## config.mk

```make
export PLATFORM = asap7
export DESIGN_NAME = record_part_1
export DESIGN_NICKNAME = d
export VERILOG_FILES = /design/src/rtl/record_part_1.sv
export SDC_FILE = /design/constraint.sdc
export NUM_CORES = 1
export LEC_CHECK = 0
export BUFFER_PORTS_ARGS = -buffer_cell BUFx3_ASAP7_75t_R
export CAP_MARGIN = 20
export CORE_MARGIN = 1
export CORE_UTILIZATION = 58
export CORNER = WC
export CTS_CLUSTER_SIZE = 25
export DETAILED_ROUTE_END_ITERATION = 8
export GPL_TIMING_DRIVEN = 1
export HOLD_SLACK_MARGIN = 12.0
export PLACE_DENSITY = 0.81
export SETUP_SLACK_MARGIN = 15.0
export SKIP_LAST_GASP = 1
export SYNTH_ARGS = -nofsm -noshare
export SYNTH_HDL_FRONTEND = slang
export SYNTH_SLANG_ARGS = --single-unit
```

## constraint.sdc

```tcl
# times in ps, capacitances in fF
create_clock -name clk -period 620 [get_ports clk]
set_input_delay 124 -clock clk [delete_from_list [all_inputs] [get_ports clk]]
set_output_delay 124 -clock clk [all_outputs]
set_load 1 [all_outputs]
```

## src/rtl/record_part_1.sv

```systemverilog
// Song recorder: times each key press on the live keyboard and writes
// {note, duration} to the next song-memory slot, in the format that the
// auto-play sequencer reads back.
//
// Ports:
//   clk, rst        clock, synchronous active-high reset
//   record_en       level enable for recording
//   clear           one-cycle pulse, restart recording at address 0
//   key_on, key     live keyboard state (key 0 = no note)
//   wr_en           one-cycle song-memory write strobe
//   wr_addr         write location (held until the next write)
//   wr_note         note to store (held until the next write)
//   wr_duration     press length in clk cycles (held until the next write)
//   note_count      notes stored since reset or clear
//   full            note_count has reached DEPTH
//   recording       a press is currently being timed
module record_part_1 #(
    parameter int DEPTH     = 25,
    parameter int MIN_PRESS = 1000000,
    parameter int DUR_W     = 26
) (
    input  logic             clk,
    input  logic             rst,
    input  logic             record_en,
    input  logic             clear,
    input  logic             key_on,
    input  logic [3:0]       key,
    output logic             wr_en,
    output logic [4:0]       wr_addr,
    output logic [3:0]       wr_note,
    output logic [DUR_W-1:0] wr_duration,
    output logic [4:0]       note_count,
    output logic             full,
    output logic             recording
);

    typedef enum logic {
        IDLE,
        PRESS
    } state_t;

    localparam logic [4:0]       LAST_ADDR = 5'(DEPTH - 1);
    localparam logic [4:0]       DEPTH_CNT = 5'(DEPTH);
    localparam logic [DUR_W-1:0] MIN_DUR   = DUR_W'(MIN_PRESS);

    state_t             state_q, state_d;
    logic [DUR_W-1:0]   ctr_q, ctr_d;
    logic [3:0]         note_q, note_d;
    logic [4:0]         addr_q, addr_d;
    logic [4:0]         count_q, count_d;
    logic               full_q, full_d;
    logic               rec_q, rec_d;
    logic               wr_en_q, wr_en_d;
    logic [4:0]         wr_addr_q, wr_addr_d;
    logic [3:0]         wr_note_q, wr_note_d;
    logic [DUR_W-1:0]   wr_dur_q, wr_dur_d;

    logic start;
    logic hold;

    assign start = record_en && key_on && (key != 4'd0) && !full_q;
    assign hold  = key_on && (key == note_q) && record_en;

    always_comb begin
        state_d   = state_q;
        ctr_d     = ctr_q;
        note_d    = note_q;
        addr_d    = addr_q;
        count_d   = count_q;
        full_d    = full_q;
        rec_d     = rec_q;
        wr_en_d   = 1'b0;
        wr_addr_d = wr_addr_q;
        wr_note_d = wr_note_q;
        wr_dur_d  = wr_dur_q;

        if (clear) begin
            // Abandons any press in progress, even one ending this edge.
            state_d = IDLE;
            rec_d   = 1'b0;
            ctr_d   = '0;
            addr_d  = '0;
            count_d = '0;
            full_d  = 1'b0;
        end else begin
            unique case (state_q)
                IDLE: begin
                    if (start) begin
                        note_d  = key;
                        ctr_d   = {{(DUR_W-1){1'b0}}, 1'b1};
                        state_d = PRESS;
                        rec_d   = 1'b1;
                    end
                end
                PRESS: begin
                    if (hold) begin
                        if (ctr_q != '1) begin
                            ctr_d = ctr_q + 1'b1;
                        end
                    end else begin
                        state_d = IDLE;
                        rec_d   = 1'b0;
                        // Short presses are treated as key bounce.
                        if (ctr_q >= MIN_DUR) begin
                            wr_en_d   = 1'b1;
                            wr_addr_d = addr_q;
                            wr_note_d = note_q;
                            wr_dur_d  = ctr_q;
                            addr_d    = (addr_q == LAST_ADDR) ?
                                        5'd0 : addr_q + 5'd1;
                            count_d   = count_q + 5'd1;
                            full_d    = (count_q + 5'd1) == DEPTH_CNT;
                        end
                    end
                end
                default: begin
                    state_d = IDLE;
                end
            endcase
        end
    end

    always_ff @(posedge clk) begin
        if (rst) begin
            state_q   <= IDLE;
            ctr_q     <= '0;
            note_q    <= '0;
            addr_q    <= '0;
            count_q   <= '0;
            full_q    <= 1'b0;
            rec_q     <= 1'b0;
            wr_en_q   <= 1'b0;
            wr_addr_q <= '0;
            wr_note_q <= '0;
            wr_dur_q  <= '0;
        end else begin
            state_q   <= state_d;
            ctr_q     <= ctr_d;
            note_q    <= note_d;
            addr_q    <= addr_d;
            count_q   <= count_d;
            full_q    <= full_d;
            rec_q     <= rec_d;
            wr_en_q   <= wr_en_d;
            wr_addr_q <= wr_addr_d;
            wr_note_q <= wr_note_d;
            wr_dur_q  <= wr_dur_d;
        end
    end

    assign wr_en       = wr_en_q;
    assign wr_addr     = wr_addr_q;
    assign wr_note     = wr_note_q;
    assign wr_duration = wr_dur_q;
    assign note_count  = count_q;
    assign full        = full_q;
    assign recording   = rec_q;

endmodule
```

==> results of run 1 <==
[power breakdown]
part	leakage [uW]	total, uW	internal [uW]	switching (uW)
logic	0.659	11.8	4.64	6.46
registers	0.198	119	119	0.484
clock network	0.0248	70.2	26.1	44.1
total	0.882	201	149	51.0
[worst register-to-register path: stages (launching register included)]
cell      delay, ps
DFFHQNx1        120
OR4x1            79
OR5x1            89
NOR3x1           39
AO21x1           81
BUFx6f           58
AO21x1           31
AND4x1           44
[sequential cells by signal, indices dropped and copies added (netlist names)]
| signal | flops |
|---|---|
| wr_duration | 26 |
| note_q | 4 |
| full | 1 |
| state_q | 1 |
| note_count | 5 |
| wr_addr | 5 |
| wr_note | 4 |
| recording | 1 |
| addr_q | 5 |
| wr_en | 1 |
| ctr_q | 26 |
[routing by layer]
layer / global-route usage / up-vias
M4: 0.02593 / 46
M3: 0.1674 / 229
M1: - / 1631
M5: 0.02875 / 0
M6: 0 / 0
M7: 0 / -
M2: 0.1946 / 2147
[path summary, 6_finish.rpt]
kind / startpoint / to / cells past startpoint
max: ctr_q[20] / ctr_q[23] / 7
min: key[0] / note_q[0] / 2
max reg2reg: ctr_q[20] / ctr_q[23] / 7
min reg2reg: ctr_q[12] / ctr_q[12] / 1
[cells by family after synthesis]
family,synth area share
buf+inv,0.1635
simple gates,0.2165
compound gates,0.2255
flops,0.3839
xor+xnor,0.01069
[stage by stage]
step / cell area [um^2] / std cells
final: 62.96 / 572
after global routing: 62.96 / 572
after CTS: 62.96 / 572
after detailed placement: 61.43 / 556
after global placement: 61.43 / 556
after floorplan: 60.01 / 500
[layout make-up]
class                      count  area, um^2
timing repair buffer          65       5.745
inverter                      76       3.324
sequential                    79       23.04
clock buffer                  11       1.064
fill                         559       37.92
multi-input combinational    262       27.16
clock inverter                 5      0.4666
tap                           74       2.158
[cells in the final DEF, fill, tap and decap left out, types with 2 or more instances in the layout]
cell and n:
OR4x2 5, OR3x1 14, AND3x1 19, INVx5 2, OR2x2 6, AOI21x1 7, XOR2x2 2, NAND3x1 3
OA21x2 12, BUFx3 51, BUFx6f 3, DFFHQNx1 79, INVx3 2, BUFx10 2, NAND2x1 42, AND5x1 3
AO21x1 24, XNOR2x2 2, INVx1 76, AND4x1 11, AOI211x1 5, NOR2x1 13, AND2x2 7, OAI21x1 15
AO32x1 9, OR5x1 5, BUFx2 19, OR4x1 5, OA211x2 49
==> results.py, run 1 <==
metrics = {
    "outcome": {
        "status": "complete, no violations",
    },
    "detailed_routing": {
        "drt-m2-wl_um": 394,
        "totalWireLength_mm": 1.013,
        "m4_length_um": 88,
        "wl_m3_um": 492,
        "wire_per_inst_um": 1.771,
        "vias": 4053,
        "top_layer": "M5",
        "drc": 0,
        "post_drt_via_cell_ratio": 7.086,
        "drt_iter0_markers": 110,
        "ant_nets": 0,
        "firstDrtPassIters": 4,
    },
    "min_path": {
        "hold_class": "in -> reg",
    },
    "worst_setup_path": {
        "crit_family": "simple AND/OR/NAND/NOR gates",
        "crit_type": "reg -> reg",
        "cp-end-kind": "flip-flop",
        "crit_slowest_cell": "DFFHQNx1",
        "crit_required_ps": 699,
        "start_kind": "flip-flop",
        "arrival_ps": 640,
        "path_buf_inv": 1,
        "max_stage_delay_ps": 120,
        "critical_path.max_fanout": 14,
        "crit_top_cell": "AO21x1",
        "cp_cell_sequence": "OR4x1 > OR5x1 > NOR3x1 > AO21x1 > BUFx6f > AO21x1 > AND4x1",
        "rrSetupSlack_ps": 58,
    },
    "sta": {
        "timing.final.ws_setup_ps": 58.42,
        "rsz0062_at_grt": "no",
        "setup_viol": 0,
        "finalHoldViolCount": 0,
        "fin_crit_ps": 561.6,
        "slew_headroom": 0.1858,
        "hold_slack_ps": 64.01,
        "slew_violations": 0,
        "worstMarginPinSlew_ps": 260.6,
        "fin_skew_ps": 11.80,
        "fmaxAchievable_ghz": 1.781,
        "setup_tns_ps": 0,
        "fin_crit_sh": 0.9058,
    },
    "cells_and_area": {
        "antenna_cells": 0,
        "final_nets": 502,
        "final_util": 0.6241,
        "area_growth_pct": 4.908,
        "layout-drive-gt1-share": 0.3353,
    },
    "grt": {
        "grt.overflow.total": 0,
        "grt_pass1_vias": 3842,
        "grt_use_total": 0.08493,
        "grt_pass1_wl_mm": 1.701,
        "grt_max_degree": 41,
    },
    "placement": {
        "place.gp.congestion": 0.5785,
        "portBuffers": 51,
        "hpwl_um": 726.7,
        "pre_cts_slack_ps": 63.73,
    },
    "clock_tree": {
        "clkLatencyLatePin_ps": 102,
        "tritoncts": "done",
        "cts-root-buf": "BUFx2",
        "cts_max_level": 3,
        "clockBufferDepth": 2,
        "cts_resized": 0,
        "cts_setup_buffers": 0,
        "clk_pin_slew_ps": 64,
        "cts_hold_buf": 0,
        "clock-sinks": 79,
        "cts_buffers": 9,
    },
    "logic_synthesis": {
        "synthesis.area_um2": 60.01,
        "synth_seq_area_share": 0.3839,
        "syn_nets": 509,
        "netlist-cell-type-count": 31,
        "synth_top_area_share": 0.3839,
        "yosysWarningCount": 1,
        "syn_avg_cell_area_um2": 0.1200,
        "ys_top_cells_by_count": "79 x DFFHQNx1, 76 x BUFx2, 76 x INVx1, 49 x OA211x2, 42 x NAND2x1",
        "synth_area_leader_cell": "DFFHQNx1",
        "synth.most_common_cell": "DFFHQNx1",
        "yosys-top-cells-area": "DFFHQNx1 38%, OA211x2 9.5%, BUFx2 9.2%",
        "synthCells": 500,
        "synth_seq_cells": 79,
        "ys.flop_type": "DFFHQNx1",
        "async_flop_share": 0,
    },
    "power_and_ir_drop": {
        "power.density_nw_per_um2": 3196,
        "p_leak_uw": 0.8825,
        "ir_worst_vdd_v": 0.001284,
        "fin_total_pwr_uw": 201.2,
    },
    "floorplanning": {
        "dieWidth_um": 12.17,
        "die_height_um": 12.17,
        "placementRows": 37,
        "initial_utilization": 0.5949,
        "num_io_pins": 52,
        "core_um2": 100.9,
        "die_area_um2": 148.1,
    },
    "run": {
        "drv_cap": 0,
    },
}
Power figures use the tool's default switching activity.
==> run 2: changes to the inputs <==
Settings changed: ABC_AREA set to 1, PLACE_DENSITY 0.81 to 0.8, SLEW_MARGIN set to 0.
==> run 2 against run 1 <==
Net effect: critical path depth up 2; worst setup slack better by 15 ps; largest cell class unchanged; maximum frequency up 2.7%; via count up 28%; register-to-register slack better by 15 ps; critical endpoint is now wr_duration[14].
==> results.py, run 2 <==
metrics = {
    "logic_synthesis": {
        "synth_seq_area_share": 0.2936,
        "netlist-cell-type-count": 31,
        "ys.flop_type": "DFFHQNx1",
        "ys_top_cells_by_count": "97 x INVx1, 79 x DFFHQNx1, 77 x OAI21x1, 72 x NOR2x1, 69 x AOI21x1",
        "syn_avg_cell_area_um2": 0.1240,
        "syn_nets": 642,
        "synthCells": 633,
        "yosys-top-cells-area": "DFFHQNx1 29%, OAI21x1 11%, NAND3x1 11%",
        "synth_top_area_share": 0.2936,
        "synthesis.area_um2": 78.47,
        "synth_area_leader_cell": "DFFHQNx1",
        "async_flop_share": 0,
        "synth.most_common_cell": "INVx1",
        "yosysWarningCount": 1,
        "synth_seq_cells": 79,
    },
    "power_and_ir_drop": {
        "power.density_nw_per_um2": 2690,
        "p_leak_uw": 1.000,
        "ir_worst_vdd_v": 0.001255,
    },
    "placement": {
        "portBuffers": 51,
        "place.gp.congestion": 0.5753,
        "hpwl_mm": 1.067,
    },
    "cells_and_area": {
        "fillCellCount": 671,
        "antenna_cells": 0,
        "area_growth_pct": 8.658,
        "layout-drive-gt1-share": 0.2088,
        "final_nets": 684,
        "layout.area.seq_um2": 23.04,
        "final_util": 0.6506,
        "layout_common_cells": "95 x INVx1, 79 x DFFHQNx1, 77 x OAI21x1, 72 x NOR2x1, 69 x AOI21x1",
        "final_common_cell": "INVx1",
        "multiInputGateArea_um2": 47.52,
    },
    "detailed_routing": {
        "ant_nets": 0,
        "wl_m3_um": 689,
        "wire_per_inst_um": 1.831,
        "totalWireLength_mm": 1.399,
        "drt-m2-wl_um": 547,
        "drt_iter0_markers": 55,
        "post_drt_via_cell_ratio": 6.776,
        "vias": 5177,
        "firstDrtPassIters": 4,
        "drc": 0,
        "m4_length_um": 119,
    },
    "worst_setup_path": {
        "max_stage_delay_ps": 107,
        "r2r-end": "wr_duration[14]",
        "rrSetupSlack_ps": 73,
        "crit_type": "reg -> reg",
        "crit_slowest_cell": "DFFHQNx1",
        "critical_path.max_fanout": 18,
        "rr_startpoint": "ctr_q[15]",
        "crit_required_ps": 688,
        "start_kind": "flip-flop",
        "arrival_ps": 615,
        "crit_top_cell": "OAI21x1",
        "crit_family": "compound AO/OA/AOI/OAI gates",
        "cp-end-kind": "flip-flop",
        "worst_r2r_path_depth": 9,
        "path_buf_inv": 2,
        "cp_cell_sequence": "INVx2 > NOR2x1 > NAND2x1 > OAI21x1 > AND2x2 > OAI21x1 > BUFx5 > OAI21x1 > AOI21x1",
    },
    "grt": {
        "grt_pass1_wl_mm": 2.340,
        "grt_use_total": 0.09910,
        "grt.overflow.total": 0,
        "grt_max_degree": 24,
        "grt_pass1_vias": 5037,
    },
    "clock_tree": {
        "cts_max_level": 3,
        "cts_resized": 0,
        "clk_pin_slew_ps": 39,
        "clock-sinks": 79,
        "clockBufferDepth": 2,
        "clkLatencyLatePin_ps": 96,
        "cts_hold_buf": 0,
        "cts_setup_buffers": 0,
        "tritoncts": "done",
        "cts_buffers": 9,
        "cts-root-buf": "BUFx4",
    },
    "sta": {
        "slew_violations": 0,
        "rsz0062_at_grt": "no",
        "finalHoldViolCount": 0,
        "fmaxAchievable_ghz": 1.828,
        "fin_crit_sh": 0.8823,
        "setup_tns_ps": 0,
        "fin_crit_ps": 547.0,
        "setup_viol": 0,
        "fin_skew_ps": 8.094,
        "worstMarginPinSlew_ps": 217.1,
        "slew_headroom": 0.3216,
    },
    "floorplanning": {
        "dieWidth_um": 13.63,
        "die_height_um": 13.63,
        "initial_utilization": 0.5988,
        "core_um2": 131.0,
        "die_area_um2": 185.8,
        "placementRows": 42,
        "num_io_pins": 52,
    },
    "min_path": {
        "worstHoldStart": "key[0]",
        "holdPathEnd": "note_q[0]",
        "hold_class": "in -> reg",
        "hold-path-cell-count": 2,
    },
    "outcome": {
        "status": "complete, no violations",
    },
    "run": {
        "drv_cap": 0,
    },
}
[run 2: metal layers]
layer / GRT usage / part of all wire / vias up
M1: - / - / 2100
M2: 0.2299 / 0.39 / 2787
M3: 0.1989 / 0.49 / 246
M4: 0.01946 / 0.085 / 44
M5: 0.03359 / 0.031 / 0
M6: 0 / 0 / 0
M7: 0 / 0 / -
[run 2: report_power, final]
part / total, uW / internal [uW] / switching (uW)
Combinational: 22.8 / 6.25 / 15.7
Clock: 86.0 / 43.7 / 42.2
Sequential: 121 / 119 / 1.23
[run 2: area by class of cell]
type                       count  share of cell area
multi-input combinational    418              0.5573
clock inverter                 3            0.002907
inverter                      98             0.05079
clock buffer                  13             0.02052
timing repair buffer          69             0.06960
tap                           84             0.02873
sequential                    79              0.2702
[run 2: worst max-delay path by stage]
stage                     startpoint         endpoint  slack, ps  cells after the start
after CTS                  ctr_q[15]       wr_note[1]         79                      9
final                      ctr_q[15]  wr_duration[14]         73                      9
after floorplan             ctr_q[7]        ctr_q[11]        169                      9
after global routing       ctr_q[15]       wr_addr[1]         49                      9
after global placement        key_on       wr_addr[3]         88                      9
after detailed placement      key_on       wr_note[3]         81                      9
[run 2: per-stage QoR]
| stage | area [um^2] | hold slack (ps) | worst slack (ps) | total power, uW | std cells |
|---|---|---|---|---|---|
| final | 85.26 | 77.99 | 72.99 | 229.4 | 764 |
| after global routing | 85.26 | 68.58 | 49.03 | 235.2 | 764 |
| after CTS | 85.26 | 75.43 | 79.20 | 230.1 | 764 |
| after detailed placement | 83.27 | 93.50 | 80.59 | 148.3 | 748 |
| after global placement | 83.27 | 93.21 | 87.68 | 148.1 | 748 |
| after floorplan | 78.47 | 84.49 | 168.9 | 146.4 | 633 |
[run 2: worst reg2reg max path, stage by stage (launching register included)]
cell      delay, ps
DFFHQNx1        107
INVx2            38
NOR2x1           32
NAND2x1          36
OAI21x1          25
AND2x2           36
OAI21x1          91
BUFx5           101
OAI21x1          33
AOI21x1          22
[run 2: kinds of logic after synthesis]
family,after synthesis,synth area share
buffers and inverters,136,0.1009
DFF,79,0.2936
AOI/OAI and AO/OA,172,0.2520
xor gates and xnor gates,12,0.02453
and+or+nand+nor,234,0.3291
==> run 3: changes to the inputs <==
Settings changed: HOLD_SLACK_MARGIN 12.0 to 6.0.
Clock period 620 ps to 570 ps, I/O delays scaled along.
==> run 3 against run 2 <==
Net effect: sequential power increased by 8%; cell count increased by 0.52%; worst setup slack got worse by 24 ps; clock skew decreased by 0.084 ps; flip-flop and latch count unchanged; critical path type unchanged; critical path depth decreased by 1; sequential share of layout area decreased by 0.17 points.
==> results.py, run 3 (same netlist as run 2, synthesis figures left out) <==
metrics = {
    "outcome": {
        "status": "complete, no violations",
    },
    "floorplanning": {
        "dieWidth_um": 13.63,
        "die_area_um2": 185.8,
        "placementRows": 42,
        "die_height_um": 13.63,
        "initial_utilization": 0.5988,
        "core_um2": 131.0,
        "num_io_pins": 52,
    },
    "detailed_routing": {
        "wl_m3_um": 702,
        "drt-m2-wl_um": 547,
        "post_drt_via_cell_ratio": 6.855,
        "vias": 5265,
        "ant_nets": 0,
        "drt_iter0_markers": 66,
        "wire_per_inst_um": 1.831,
        "totalWireLength_mm": 1.406,
        "firstDrtPassIters": 3,
        "drc": 0,
        "m4_length_um": 110,
    },
    "grt": {
        "grt_pass1_vias": 5025,
        "grt_pass1_wl_mm": 2.338,
        "grt.overflow.total": 0,
        "grt_use_total": 0.09899,
        "grt_max_degree": 29,
    },
    "placement": {
        "placed_cell_area_um2": 83.57,
        "place.gp.congestion": 0.5672,
        "portBuffers": 51,
        "hpwl_mm": 1.061,
    },
    "cells_and_area": {
        "final_nets": 688,
        "final_common_cell": "INVx1",
        "design_area_um2": 85.80,
        "layout_common_cells": "95 x INVx1, 79 x DFFHQNx1, 77 x OAI21x1, 72 x NOR2x1, 69 x AOI21x1",
        "fillCellCount": 684,
        "layout.area.seq_um2": 23.04,
        "layout-drive-gt1-share": 0.2135,
        "area_growth_pct": 9.345,
        "antenna_cells": 0,
        "multiInputGateArea_um2": 47.52,
    },
    "clock_tree": {
        "cts_setup_buffers": 0,
        "cts_max_level": 3,
        "clock-sinks": 79,
        "cts_resized": 0,
        "clk_pin_slew_ps": 43,
        "clkLatencyLatePin_ps": 96,
        "tritoncts": "done",
        "cts_hold_buf": 0,
        "cts_buffers": 9,
        "cts-root-buf": "BUFx4",
        "clockBufferDepth": 2,
    },
    "min_path": {
        "hold_class": "in -> reg",
        "worstHoldStart": "key[0]",
    },
    "sta": {
        "hold_slack_ps": 63.81,
        "slew_violations": 0,
        "setup_tns_ps": 0,
        "rsz0062_at_grt": "no",
        "fmaxAchievable_ghz": 1.921,
        "fin_crit_sh": 0.9135,
        "fin_skew_ps": 8.011,
        "slew_headroom": 0.3287,
        "worstMarginPinSlew_ps": 214.8,
        "finalHoldViolCount": 0,
        "setup_viol": 0,
        "fin_crit_ps": 520.7,
    },
    "power_and_ir_drop": {
        "ir_worst_vdd_v": 0.001428,
        "fin_total_pwr_uw": 252.1,
        "power.density_nw_per_um2": 2938,
        "p_leak_uw": 1.007,
    },
    "worst_setup_path": {
        "path_buf_inv": 1,
        "crit_slowest_cell": "DFFHQNx1",
        "cp-end-kind": "flip-flop",
        "crit_family": "compound AO/OA/AOI/OAI gates",
        "rr_startpoint": "ctr_q[16]",
        "max_stage_delay_ps": 110,
        "critPathLaunch": "ctr_q[16]",
        "critical_path.max_fanout": 18,
        "start_kind": "flip-flop",
        "crit_top_cell": "OAI21x1",
        "arrival_ps": 592,
        "crit_required_ps": 641,
        "cp_cell_sequence": "NOR2x1 > NAND2x1 > OAI21x1 > AND2x2 > OAI21x1 > BUFx5 > OAI21x1 > AOI21x1",
        "crit_type": "reg -> reg",
    },
    "run": {
        "drv_cap": 0,
    },
}
-- run 3: report_power, final --
part / internal [uW] / total, uW / switching [uW]
clock network: 46.5 / 96.3 / 49.7
logic: 6.89 / 24.8 / 17.1
registers: 129 / 131 / 1.34
total: 183 / 252 / 68.2
-- run 3: layout make-up --
| cell class | instances | area share |
|---|---|---|
| clock buffer | 12 | 0.01903 |
| clock inverter | 4 | 0.006967 |
| inverter | 98 | 0.05047 |
| multi-input combinational | 418 | 0.5538 |
| sequential | 79 | 0.2685 |
| tap | 84 | 0.02855 |
| timing repair buffer | 73 | 0.07273 |
-- run 3: layer usage --
metal	share of wire	vias to the layer above	global-route usage
M4	0.078	44	0.02077
M7	0	-	0
M3	0.50	251	0.2006
M5	0.032	0	0.03291
M6	0	0	0
M1	-	2108	-
M2	0.39	2862	0.2262
-- run 3: worst reg2reg max path: cells and delay by family, from the launching register on --
family | cells | stage delay (ps)
compound gates | 4 | 162
buf+inv | 1 | 99
flops | 1 | 110
simple gates | 3 | 126
-- run 3: worst paths after layout --
kind | end | slack (ps) | cells after the start
min reg2reg | wr_duration[16] | 93 | 3
max reg2reg | wr_duration[13] | 49 | 8
max | wr_duration[13] | 49 | 8
min | note_q[0] | 64 | 2
-- run 3: through the flow --
step	utilization	worst slack [ps]	instances
2_1_floorplan	-	118.9	633
3_3_place_gp	0.6377	63.93	752
3_5_place_dp	0.6377	61.61	752
4_1_cts	0.6548	53.48	768
5_1_grt	0.6548	24.98	768
6_report	0.6548	49.33	768
